### src/rtl/regfile_wb_ctrl.sv
// Register-file writeback controller: arbitrates in-order ALU writes against a small
// long-latency (LSU) writeback FIFO. Optional pending-register scoreboard via WB_SCOREBOARD_EN.
module regfile_wb_ctrl #(
  parameter int REG_NUM    = 32,
  parameter int FIFO_DEPTH = 2
) (
  input  logic        cpu_clk_50M,
  input  logic        cpu_rst,
  input  logic        alu_valid,
  input  logic [4:0]  alu_wa,
  input  logic [31:0] alu_wd,
  input  logic        lsu_valid,
  input  logic [4:0]  lsu_wa,
  input  logic [31:0] lsu_wd,
  output logic        lsu_ready,
  output logic        stall_req,
  input  logic        iss_valid,
  input  logic [4:0]  iss_wa,
  input  logic [4:0]  ra1,
  input  logic [4:0]  ra2,
  output logic        busy1,
  output logic        busy2,
  output logic        we,
  output logic [4:0]  wa,
  output logic [31:0] wd
);

  localparam int          PW       = $clog2(FIFO_DEPTH);
  localparam logic [PW:0] FULL_CNT = (PW+1)'(FIFO_DEPTH);

  logic [4:0]    fifo_wa_q [FIFO_DEPTH];
  logic [31:0]   fifo_wd_q [FIFO_DEPTH];
  logic [PW-1:0] wr_ptr_q, wr_ptr_d;
  logic [PW-1:0] rd_ptr_q, rd_ptr_d;
  logic [PW:0]   count_q, count_d;
  logic          we_q, we_d;
  logic          lsu_src_q, lsu_src_d;
  logic [4:0]    wa_q, wa_d;
  logic [31:0]   wd_q, wd_d;
  logic          full, empty, push, pop, alu_wr;

  assign full      = (count_q == FULL_CNT);
  assign empty     = (count_q == '0);
  // Ready/stall look at pre-pop occupancy, so a full FIFO never pushes even while popping.
  assign lsu_ready = !cpu_rst && !full;
  assign stall_req = !cpu_rst && full;
  assign push      = lsu_valid && lsu_ready && (lsu_wa != 5'd0);
  assign alu_wr    = alu_valid && (alu_wa != 5'd0);
  assign pop       = !alu_wr && !empty;

  always_comb begin
    wr_ptr_d  = wr_ptr_q;
    rd_ptr_d  = rd_ptr_q;
    count_d   = count_q;
    we_d      = 1'b0;
    lsu_src_d = 1'b0;
    wa_d      = wa_q;
    wd_d      = wd_q;
    if (push) wr_ptr_d = wr_ptr_q + 1'b1;
    if (pop)  rd_ptr_d = rd_ptr_q + 1'b1;
    case ({push, pop})
      2'b10:   count_d = count_q + 1'b1;
      2'b01:   count_d = count_q - 1'b1;
      default: count_d = count_q;
    endcase
    if (alu_wr) begin
      we_d = 1'b1;
      wa_d = alu_wa;
      wd_d = alu_wd;
    end else if (pop) begin
      we_d      = 1'b1;
      lsu_src_d = 1'b1;
      wa_d      = fifo_wa_q[rd_ptr_q];
      wd_d      = fifo_wd_q[rd_ptr_q];
    end
  end

  always_ff @(posedge cpu_clk_50M) begin
    if (cpu_rst) begin
      wr_ptr_q  <= '0;
      rd_ptr_q  <= '0;
      count_q   <= '0;
      we_q      <= 1'b0;
      lsu_src_q <= 1'b0;
      wa_q      <= '0;
      wd_q      <= '0;
    end else begin
      wr_ptr_q  <= wr_ptr_d;
      rd_ptr_q  <= rd_ptr_d;
      count_q   <= count_d;
      we_q      <= we_d;
      lsu_src_q <= lsu_src_d;
      wa_q      <= wa_d;
      wd_q      <= wd_d;
    end
  end

  // Storage needs no reset: entries are only read while count_q says they are valid.
  always_ff @(posedge cpu_clk_50M) begin
    if (push) begin
      fifo_wa_q[wr_ptr_q] <= lsu_wa;
      fifo_wd_q[wr_ptr_q] <= lsu_wd;
    end
  end

  assign we = we_q;
  assign wa = wa_q;
  assign wd = wd_q;

`ifdef WB_SCOREBOARD_EN
  logic [REG_NUM-1:0] pend_q, pend_d;

  // Clear lands once the LSU write is on the output; a same-cycle issue re-sets the bit.
  always_comb begin
    pend_d = pend_q;
    if (we_q && lsu_src_q) pend_d[wa_q] = 1'b0;
    if (iss_valid && (iss_wa != 5'd0)) pend_d[iss_wa] = 1'b1;
  end

  always_ff @(posedge cpu_clk_50M) begin
    if (cpu_rst) pend_q <= '0;
    else         pend_q <= pend_d;
  end

  assign busy1 = !cpu_rst && pend_q[ra1];
  assign busy2 = !cpu_rst && pend_q[ra2];
`else
  logic unused_sb;
  assign unused_sb = ^{iss_valid, iss_wa, ra1, ra2, lsu_src_q};
  assign busy1     = 1'b0;
  assign busy2     = 1'b0;
`endif

endmodule

### config.mk
export PLATFORM = ihp-sg13g2
export DESIGN_NAME = regfile_wb_ctrl
export DESIGN_NICKNAME = d
export VERILOG_FILES = /design/src/rtl/regfile_wb_ctrl.sv
export SDC_FILE = /design/constraint.sdc
export NUM_CORES = 1
export LEC_CHECK = 0
export BUFFER_PORTS_ARGS = -buffer_cell sg13g2_buf_1
export CELL_PAD_IN_SITES_DETAIL_PLACEMENT = 0
export CELL_PAD_IN_SITES_GLOBAL_PLACEMENT = 1
export CORE_UTILIZATION = 40
export DETAILED_ROUTE_END_ITERATION = 8
export MAX_ROUTING_LAYER = Metal4
export PLACE_DENSITY = 0.86
export SKIP_LAST_GASP = 1
export SLEW_MARGIN = 25
export SYNTH_ARGS = -nofsm -noshare
export SYNTH_HDL_FRONTEND = slang
export SYNTH_SLANG_ARGS = --single-unit
### constraint.sdc
create_clock -name cpu_clk_50M -period 0.9 [get_ports cpu_clk_50M]
set_input_delay 0.18 -clock cpu_clk_50M [delete_from_list [all_inputs] [get_ports cpu_clk_50M]]
set_output_delay 0.18 -clock cpu_clk_50M [all_outputs]
set_load 0.01 [all_outputs]
==> results of run 1 <==
metrics by stage:
step / power (mW) / util (%) / cells
after global routing: 19.3 / 63.4 / 930
after CTS: 18.6 / 62.2 / 920
after floorplan: 10.1 / - / 642
after global placement: 10.7 / 50.3 / 807
final: 18.6 / 63.4 / 930
after detailed placement: 10.8 / 50.3 / 807
path summary, 6_finish.rpt:
kind / endpoint / from / cells after the start / slack, ns
worst max-delay path: stall_req / count_q[1] / 4 / -0.27
worst min-delay path: fifo_wd_q[0][5] / lsu_wd[5] / 2 / 0.02
worst max register to register: fifo_wd_q[0][1] / count_q[1] / 8 / -0.23
worst min register to register: fifo_wa_q[0][4] / fifo_wa_q[0][4] / 1 / 0.31
flip-flops by register name (all words and copies together), names as in the netlist, named ones only:
signal,cells
fifo_wd_q,64
wd,32
fifo_wa_q,10
wa,5
count_q,2
rd_ptr_q,1
we,1
wr_ptr_q,1
layer usage:
metal | GRT usage (%) | share of wire (%) | vias to the layer above
Metal5 | - | 0 | -
Metal2 | 19.4 | 55 | 2062
Metal4 | 0.0927 | 1.6 | 0
Metal1 | - | - | 2563
Metal3 | 12.6 | 44 | 59
Yosys cell counts (2+ instances only):
library cell     count  area, um^2
sg13g2_dfrbpq_1    117        5730
sg13g2_buf_4         6        87.1
sg13g2_buf_16        6         272
sg13g2_nor2_2        2        21.8
sg13g2_nor2_1        9        65.3
sg13g2_a21oi_1      78         708
sg13g2_nand2_1     108         784
sg13g2_nor2b_1      38         345
sg13g2_buf_1        16         116
sg13g2_inv_1         3        16.3
sg13g2_mux2_1       74        1340
sg13g2_a22oi_1       3        32.5
sg13g2_buf_8         3        70.8
sg13g2_o21ai_1      37         336
sg13g2_buf_2        10        90.7
sg13g2_nand3_1       2        18.1
cell usage in the layout (no fill, tap or decap), types with 3 or more instances in the layout:
| cell type | count |
|---|---|
| sg13g2_buf_1 | 153 |
| sg13g2_tiehi | 117 |
| sg13g2_dfrbpq_1 | 114 |
| sg13g2_nand2_1 | 82 |
| sg13g2_mux2_1 | 74 |
| sg13g2_buf_8 | 69 |
| sg13g2_a21oi_1 | 64 |
| sg13g2_dlygate4sd3_1 | 39 |
| sg13g2_nor2b_1 | 37 |
| sg13g2_o21ai_1 | 37 |
| sg13g2_buf_16 | 30 |
| sg13g2_nand2_2 | 27 |
| sg13g2_buf_2 | 24 |
| sg13g2_a21oi_2 | 15 |
| sg13g2_inv_1 | 14 |
| sg13g2_nor2_1 | 6 |
| sg13g2_nor2_2 | 5 |
| sg13g2_a22oi_1 | 3 |
| sg13g2_dfrbpq_2 | 3 |
| sg13g2_buf_4 | 3 |
what timing repair did:
item,CTS,global route
hold buffers,33,6
gates resized for setup,79,28
endpoints found under the setup margin,114,121
endpoints found under the hold margin,33,7
pin swaps,81,24
setup buffers,20,6
critical path: stages, from the launching register on:
cell and delay, ns:
sg13g2_dfrbpq_2 0.19, sg13g2_nor2b_2 0.13, sg13g2_buf_2 0.10, sg13g2_nor2b_2 0.11, sg13g2_buf_2 0.10
power breakdown:
| part | switching (mW) | internal (mW) |
|---|---|---|
| logic | 0.959 | 1.47 |
| registers | 0.373 | 8.43 |
| clock network | 2.09 | 5.29 |
| total | 3.42 | 15.2 |
cell type report:
class | instances | area (um^2)
Fill cell | 1148 | 9040
Sequential cell | 117 | 5740
Multi-Input combinational cell | 361 | 3970
Timing Repair Buffer | 269 | 3490
Clock buffer | 49 | 1500
Tie cell | 119 | 864
Clock inverter | 11 | 59.9
Inverter | 4 | 23.6
cells by family (layout without fill, tap and decap cells):
group           count (synthesis)  in the layout  synth area share (%)
compound gates                120            120                  10.8
xor+xnor                        2              2                 0.285
flops                         117            117                  56.2
simple gates                  165            165                  12.9
other cells                     2            119                 0.142
mux                            74             74                  13.2
buf+inv                        45            333                  6.48
==> reports/metrics.yaml, run 1 <==
setup_violators_final: 119
timing.critical_path.arrival_ns: 0.99
port-buffer-count: 117
cts.clk_slew.worst_paths_ns: 0.02
antenna-diode-count: 0
avgRoutedWirePerCell_um: 23.5
cts_inserted_buffers: 49
initial_core_util_pct: 41.3
yosysWarnings: 1
smallest_hold_slack_ns: 0.0186
drt_pre_antenna_iters: 4
cts_num_sinks: 117
detailroute.via_count: 4684
tns_ns: -20.65
final_area_mm2: 0.0157
run_status: "finished with violations"
grt_pass1_vias: 5223
yosys_register_bits: 117
cts-htree-levels: 5
grt_remaining_overflow: 0
finalWirelength_mm: 21.9
die_height_um: 195
crit_path_end_kind: "output port"
routed_via_density: 5.04
dieWidth_um: 195
synth_sequential_area_ratio_pct: 56.2
power_density_mw_per_mm2: 1190
grt_setup_unrepaired: "true"
cts-root-to-sink-buffers: 3
grt_start_max_net_pins: 17
worst_hold_path_type: "in2reg"
detailedPlace.worstSlack_ns: -0.266
post-route-period-util_pct: 130
drcViolationCount: 0
gr-usage-all-layers_pct: 10.9
worstPathRequired_ns: 0.72
route.layer.metal2.wl_mm: 11.9
worstMarginPinSlew_ns: 0.205
fin_worst_skew_ns: 0.00354
cts.root.buffer_cell: "sg13g2_buf_8"
timing_hold_violations_final: 0
finish.net_count: 1015
netlist_area_mm2: 0.0102
antenna_left: 0
yosysUniqueCellTypes: 29
max-cap-violations: 0
tritoncts: "done"
insertion_delay_ns: 0.37
final_max_slew_viol_count: 0
synth_top_flop_cell: "sg13g2_dfrbpq_1"
io-pin-count: 136
dr_wl_metal4_um: 357
timing.final.crit_period_ns: 1.17
drt_first_iter_violations: 182
fanout_violations: 1
fin_ws_ns: -0.273
critical_path.startpoint_type: "flop"
critPathKind: "reg2out"
synth.avg_cell_area_um2: 19.4
grt_antenna_before_repair: 0
coreArea_mm2: 0.0247
fp.dieArea_mm2: 0.0379
netlist_instances: 525
worstPathMaxFanout: 2
metal3WireLength_mm: 9.57
dpl_cell_area_mm2: 0.0124
violations_in_the_final_reports: "fanout limit, setup timing"
p_leak_nw: 723
power.ir.vdd_worst_uv: 19100
grt_first_pass_wirelength_mm: 34.8
slew_headroom_pct: 91.8
place_hpwl_mm: 16.0
gpl.final_weighted_congestion: 0.667
rows: 41
max_freq_mhz: 852
share_of_post_route_cells_with_drive_strength_above_1_pct: 19.5
num_tap_cells: 0
synthToLayoutAreaGrowth_pct: 53.6
(Power assumes the default switching activity.)
==> run 2, diff against run 1 <==
--- a/config.mk
+++ b/config.mk
@@ -7,2 +7,3 @@
 export LEC_CHECK = 0
+export ABC_CLOCK_PERIOD_IN_PS = 900
 export BUFFER_PORTS_ARGS = -buffer_cell sg13g2_buf_1
--- a/constraint.sdc
+++ b/constraint.sdc
@@ -3,2 +3,2 @@
 set_output_delay 0.18 -clock cpu_clk_50M [all_outputs]
-set_load 0.01 [all_outputs]
+set_load 0.1 [all_outputs]
==> run 2 against run 1 <==
Against the previous run:
- sequential share of layout area is 0.95 points lower
- worst hold slack worse by 0.0025 ns
- die area stayed put
- count of clock-buffer cells in the layout stayed put
- highest routed layer unchanged
- the flow still finishes with violations (fanout limit, setup timing)
- non-clock buffer count stayed put
- sequential cell count stayed put
- cell count stayed put
- clock skew is 0.0019 ns higher
- global-route usage hardly changed
==> reports/metrics.yaml, run 2 (synthesis results as in run 1) <==
p_leak_nw: 705  # was 723 nW
tritoncts: "done"  # unchanged
grt_pass1_vias: 5127  # was 5223
grt_start_max_net_pins: 17  # unchanged
smallest_hold_slack_ns: 0.0162  # was 0.0186 ns
worst_hold_path_type: "in2reg"  # unchanged
crit_path_end_kind: "flop"  # was output port
cts.root.buffer_cell: "sg13g2_buf_8"  # unchanged
cts.clk_slew.worst_paths_ns: 0.02  # about the same
cts_num_sinks: 117  # unchanged
finalWirelength_mm: 22.7  # was 21.9 mm
routed_via_density: 5.08  # was 5.04
gpl.final_weighted_congestion: 0.661  # was 0.667
num_tap_cells: 0  # unchanged
reg2reg_slack_ns: -0.28  # was -0.23 ns
drcViolationCount: 0  # unchanged
detailroute.via_count: 4725  # was 4684
max-cap-violations: 0  # unchanged
dieWidth_um: 195  # unchanged
largest-register: "fifo_wd_q"  # unchanged
port-buffer-count: 117  # unchanged
drt_first_iter_violations: 208  # was 182
insertion_delay_ns: 0.36  # was 0.37 ns
fin_worst_skew_ns: 0.00544  # was 0.00354 ns
share_of_post_route_cells_with_drive_strength_above_1_pct: 24.7  # was 19.5%
worstPathMaxFanout: 7  # was 2
coreArea_mm2: 0.0247  # unchanged
critical_path.startpoint_type: "flop"  # unchanged
drt_pre_antenna_iters: 4  # unchanged
report.power.total_mw: 19.2  # was 18.6 mW
largest_register_ff_count: 64  # unchanged
final_area_mm2: 0.0162  # was 0.0157 mm^2
fin_ws_ns: -0.280  # was -0.273 ns
timing_hold_violations_final: 0  # unchanged
max_freq_mhz: 847  # was 852 MHz
initial_core_util_pct: 41.3  # unchanged
rows: 41  # unchanged
violations_in_the_final_reports: "fanout limit, setup timing"  # unchanged
fp.dieArea_mm2: 0.0379  # unchanged
grt_antenna_before_repair: 0  # unchanged
avgRoutedWirePerCell_um: 24.4  # was 23.5 um
cts-htree-levels: 5  # unchanged
grt_remaining_overflow: 0  # unchanged
worstMarginPinSlew_ns: 0.199  # was 0.205 ns
final_util_pct: 65.8  # was 63.4%
io-pin-count: 136  # unchanged
die_height_um: 195  # unchanged
grt_first_pass_wirelength_mm: 34.9  # was 34.8 mm
power.ir.vdd_worst_uv: 8910  # was 19100 uV
antenna_left: 0  # unchanged
final_max_slew_viol_count: 0  # unchanged
cts_inserted_buffers: 49  # unchanged
cts-root-to-sink-buffers: 3  # unchanged
timing.critical_path.arrival_ns: 1.42  # was 0.99 ns
antenna-diode-count: 0  # unchanged
post-route-period-util_pct: 131  # was 130%
run_status: "finished with violations"  # unchanged
timing.final.crit_period_ns: 1.18  # was 1.17 ns
fanout_violations: 1  # unchanged
dpl_cell_area_mm2: 0.0128  # was 0.0124 mm^2
synthToLayoutAreaGrowth_pct: 59.3  # was 53.6%
grt_setup_unrepaired: "true"  # unchanged
layout_commonest_cell: "sg13g2_buf_1"  # unchanged
worstPathRequired_ns: 1.14  # was 0.72 ns
finish.net_count: 1015  # unchanged
tns_ns: -26.85  # was -20.65 ns
power_density_mw_per_mm2: 1180  # was 1190 mW/mm^2
commonest_cells_after_routing_fill_and_taps_aside: "sg13g2_buf_1, sg13g2_tiehi, sg13g2_buf_8, sg13g2_nand2_1, sg13g2_dfrbpq_1"  # was sg13g2_buf_1, sg13g2_tiehi, sg13g2_dfrbpq_1, sg13g2_nand2_1, sg13g2_mux2_1
critPathKind: "reg2reg"  # was reg2out
gr-usage-all-layers_pct: 10.9  # about the same
setup_violators_final: 116  # was 119
slew_headroom_pct: 92.0  # was 91.8%
place_hpwl_mm: 16.3  # was 16.0 mm
[run 2: stage by stage]
stage	cells	setup WS, ns
3_3_place_gp	810	-0.201
3_5_place_dp	812	-0.467
6_report	930	-0.280
2_1_floorplan	642	-0.396
4_1_cts	921	-0.267
5_1_grt	930	-0.340
[run 2: area by class of cell]
type	count	area (um^2)
multi-input combinational	361	3900
clock inverter	11	59.9
fill	1130	8460
sequential	117	5800
inverter	4	23.6
tie	119	864
timing repair buffer	269	4090
clock buffer	49	1500
[run 2: worst paths after layout]
check / startpoint / to / cells past startpoint
max reg2reg: count_q[1] / fifo_wd_q[0][5] / 9
min: alu_wd[3] / wd[3] / 3
min reg2reg: fifo_wd_q[0][9] / fifo_wd_q[0][9] / 1
max: count_q[1] / fifo_wd_q[0][5] / 9
[run 2: worst max-delay path, cell delays in order (launching register included)]
cell and delay [ns]:
sg13g2_dfrbpq_2 0.18, sg13g2_nor2b_2 0.08, sg13g2_buf_2 0.08, sg13g2_nor2_2 0.08, sg13g2_buf_2 0.11, sg13g2_nand2_2 0.06, sg13g2_nor2_2 0.11, sg13g2_buf_8 0.13
sg13g2_buf_16 0.08, sg13g2_mux2_1 0.15
[run 2: repair_timing]
action / CTS / global route
hold endpoints to repair: 34 / 3
gates resized for setup: 87 / 70
endpoints found under the setup margin: 153 / 143
pin swaps: 46 / 55
hold buffers: 33 / 3
setup buffers: 16 / 12
[run 2: per-layer routing]
| metal | GRT usage (%) | wire length [um] |
|---|---|---|
| Metal2 | 20.2 | 12800 |
| Metal3 | 12.0 | 9360 |
| Metal4 | 0.162 | 479 |
| Metal5 | - | 0 |
[run 2: where the power goes]
group | internal (mW) | switching, mW
combinational | 1.61 | 1.39
clock | 5.29 | 2.07
sequential | 8.47 | 0.404
total | 15.4 | 3.87
==> run 3, diff against run 2 <==
Settings changed: REMOVE_ABC_BUFFERS set to 1.
==> run 3 against run 2 <==
Against the previous run:
- clock power hardly changed
- the flow still finishes with violations (fanout limit, setup timing)
- sequential cell count did not move
- critical path depth stayed put
- highest routed layer unchanged
- wire length rose by 7.2%
==> reports/metrics.yaml, run 3 (synthesis results as in run 1) <==
rr_worst_depth: 9  # unchanged
grt_setup_unrepaired: "true"  # unchanged
violations_in_the_final_reports: "fanout limit, setup timing"  # unchanged
fin_ws_ns: -0.266  # was -0.280 ns
largest-register: "fifo_wd_q"  # unchanged
synthToLayoutAreaGrowth_pct: 70.5  # was 59.3%
setup_violators_final: 114  # was 116
cts.clk_slew.worst_paths_ns: 0.02  # about the same
cts.root.buffer_cell: "sg13g2_buf_8"  # unchanged
place_hpwl_mm: 16.0  # was 16.3 mm
insertion_delay_ns: 0.38  # was 0.36 ns
tritoncts: "done"  # unchanged
metal3WireLength_mm: 9.27  # was 9.36 mm
antenna_left: 0  # unchanged
fin_worst_skew_ns: 0.0202  # was 0.00544 ns
fp.dieArea_mm2: 0.0379  # unchanged
drt_first_iter_violations: 225  # was 208
coreArea_mm2: 0.0247  # unchanged
final_max_slew_viol_count: 0  # unchanged
grt_start_max_net_pins: 17  # unchanged
min_path_cells: 2  # was 3
cts-htree-levels: 5  # unchanged
drcViolationCount: 0  # unchanged
share_of_post_route_cells_with_drive_strength_above_1_pct: 26.2  # was 24.7%
power.ir.vdd_worst_uv: 15000  # was 8910 uV
routed_via_density: 5.09  # was 5.08
timing.final.crit_period_ns: 1.17  # was 1.18 ns
die_height_um: 195  # unchanged
critical_path.startpoint_type: "flop"  # unchanged
final_area_mm2: 0.0174  # was 0.0162 mm^2
drt_pre_antenna_iters: 4  # unchanged
commonest_cells_after_routing_fill_and_taps_aside: "sg13g2_buf_1, sg13g2_tiehi, sg13g2_dfrbpq_1, sg13g2_buf_8, sg13g2_mux2_1"  # was sg13g2_buf_1, sg13g2_tiehi, sg13g2_buf_8, sg13g2_nand2_1, sg13g2_dfrbpq_1
worstPathRequired_ns: 1.14  # about the same
fanout_violations: 1  # unchanged
worst_r2r_startpoint: "count_q[1]"  # unchanged
switching_share_pct: 20.3  # was 20.1%
power_switching_mw: 3.98  # was 3.87 mW
gpl.final_weighted_congestion: 0.642  # was 0.661
crit_path_end_kind: "flop"  # unchanged
timing.hold.worst.start: "lsu_wd[24]"  # was alu_wd[3]
layout_commonest_cell: "sg13g2_buf_1"  # unchanged
post-route-period-util_pct: 130  # was 131%
timing_hold_violations_final: 0  # unchanged
run_status: "finished with violations"  # unchanged
layout.area.seq_mm2: 0.00579  # was 0.00580 mm^2
p_clk_share_pct: 37.6  # was 38.3%
fillerInstances: 1009  # was 1130
avgRoutedWirePerCell_um: 25.4  # was 24.4 um
grt_antenna_before_repair: 0  # unchanged
worst_hold_path_type: "in2reg"  # unchanged
cts_num_sinks: 117  # unchanged
finish.net_count: 1043  # was 1015
cts-root-to-sink-buffers: 3  # unchanged
grt_remaining_overflow: 0  # unchanged
max_freq_mhz: 858  # was 847 MHz
reg2reg_slack_ns: -0.27  # was -0.28 ns
power.internal_mw: 15.6  # was 15.4 mW
power_density_mw_per_mm2: 1130  # was 1180 mW/mm^2
antenna-diode-count: 0  # unchanged
num_tap_cells: 0  # unchanged
finalWirelength_mm: 24.3  # was 22.7 mm
dieWidth_um: 195  # unchanged
pwr-share-seq_pct: 45.3  # was 46.1%
p_leak_nw: 671  # was 705 nW
worstMarginPinSlew_ns: 0.230  # was 0.199 ns
report.power.total_mw: 19.6  # was 19.2 mW
rr_endpoint: "fifo_wa_q[0][4]"  # was fifo_wd_q[0][5]
critPathKind: "reg2reg"  # unchanged
max-cap-violations: 0  # unchanged
slew_headroom_pct: 90.8  # was 92.0%
gr-usage-all-layers_pct: 10.8  # was 10.9%
rows: 41  # unchanged
timing.critical_path.arrival_ns: 1.41  # was 1.42 ns
port-buffer-count: 117  # unchanged
route.layer.metal2.wl_mm: 14.4  # was 12.8 mm
power.combinational.fraction_pct: 17.0  # was 15.6%
area_taken_by_multi_input_logic_gates_mm2: 0.00402  # was 0.00390 mm^2
dr_wl_metal4_um: 578  # was 479 um
worstPathMaxFanout: 8  # was 7
largest_register_ff_count: 64  # unchanged
cts_inserted_buffers: 49  # unchanged
dpl_cell_area_mm2: 0.0128  # about the same
detailroute.via_count: 4877  # was 4725
initial_core_util_pct: 41.3  # unchanged
end_point_of_the_worst_hold_path: "fifo_wd_q[1][24]"  # was wd[3]
grt_pass1_vias: 4991  # was 5127
io-pin-count: 136  # unchanged
grt_first_pass_wirelength_mm: 34.2  # was 34.9 mm
-- run 3: cell count changes in the layout (fill, tap and decap cells not counted), sizes merged --
cell         delta
buf            +15
dlygate4sd3    +13
-- run 3: metal layers --
metal | global-route usage [%] | share of wire, % | vias up
Metal1 | - | - | 2609
Metal5 | - | 0 | -
Metal3 | 11.5 | 38 | 95
Metal4 | 0 | 2.4 | 0
Metal2 | 20.8 | 59 | 2173
-- run 3: power groups by stage --
stage | clock, mW | combinational (mW) | sequential (mW)
floorplan | 0 | 1.22 | 9.18
global placement | 0 | 2.44 | 8.80
detailed placement | 0 | 2.50 | 8.85
CTS | 7.42 | 2.80 | 8.83
global route | 7.77 | 3.56 | 8.98
finish | 7.37 | 3.34 | 8.89
-- run 3: cell type report --
cell class                      count  share of cell area [%]
Sequential cell                   117                    33.3
Timing Repair Buffer              297                    29.5
Multi-Input combinational cell    361                    23.1
Clock buffer                       49                    8.65
Tie cell                          119                    4.97
Clock inverter                     11                   0.344
Inverter                            4                   0.136
-- run 3: worst max-delay path by stage --
stage	startpoint	end	slack [ns]
finish	count_q[1]	fifo_wa_q[0][4]	-0.27
global route	count_q[1]	fifo_wa_q[0][4]	-0.34
CTS	count_q[1]	stall_req	-0.27
detailed placement	alu_wa[2]	wd[21]	-0.22
global placement	lsu_wa[2]	fifo_wd_q[1][16]	-0.19
floorplan	count_q[1]	fifo_wa_q[1][0]	-1.52
-- run 3: worst max-delay path, stage by stage (launching register included) --
cell             delay, ns
sg13g2_dfrbpq_2       0.19
sg13g2_nor2b_2        0.09
sg13g2_buf_2          0.08
sg13g2_nor2_2         0.06
sg13g2_buf_2          0.10
sg13g2_nand2_2        0.06
sg13g2_nor2_2         0.11
sg13g2_buf_8          0.12
sg13g2_buf_16         0.08
sg13g2_mux2_1         0.16
-- run 3: timing repair --
item                                    4_1_cts  5_1_grt
pin swaps                                     1       78
gates cloned                                  0        0
gates resized for setup                      67      136
hold endpoints to repair                     34       23
endpoints found under the setup margin      150      146
setup buffers                                11       28
hold buffers                                 34       15
-- run 3: through the flow --
stage	hold slack (ns)	util [%]	setup TNS [ns]	setup slack, ns	cells
after CTS	0.000741	63.7	-22.65	-0.272	917
after floorplan	0.233	-	-145.19	-1.52	601
final	0.0317	70.4	-20.28	-0.266	958
after global placement	0.306	51.9	-17.81	-0.189	812
after global routing	-0.00710	70.4	-24.89	-0.339	958
after detailed placement	0.308	51.9	-21.11	-0.224	812
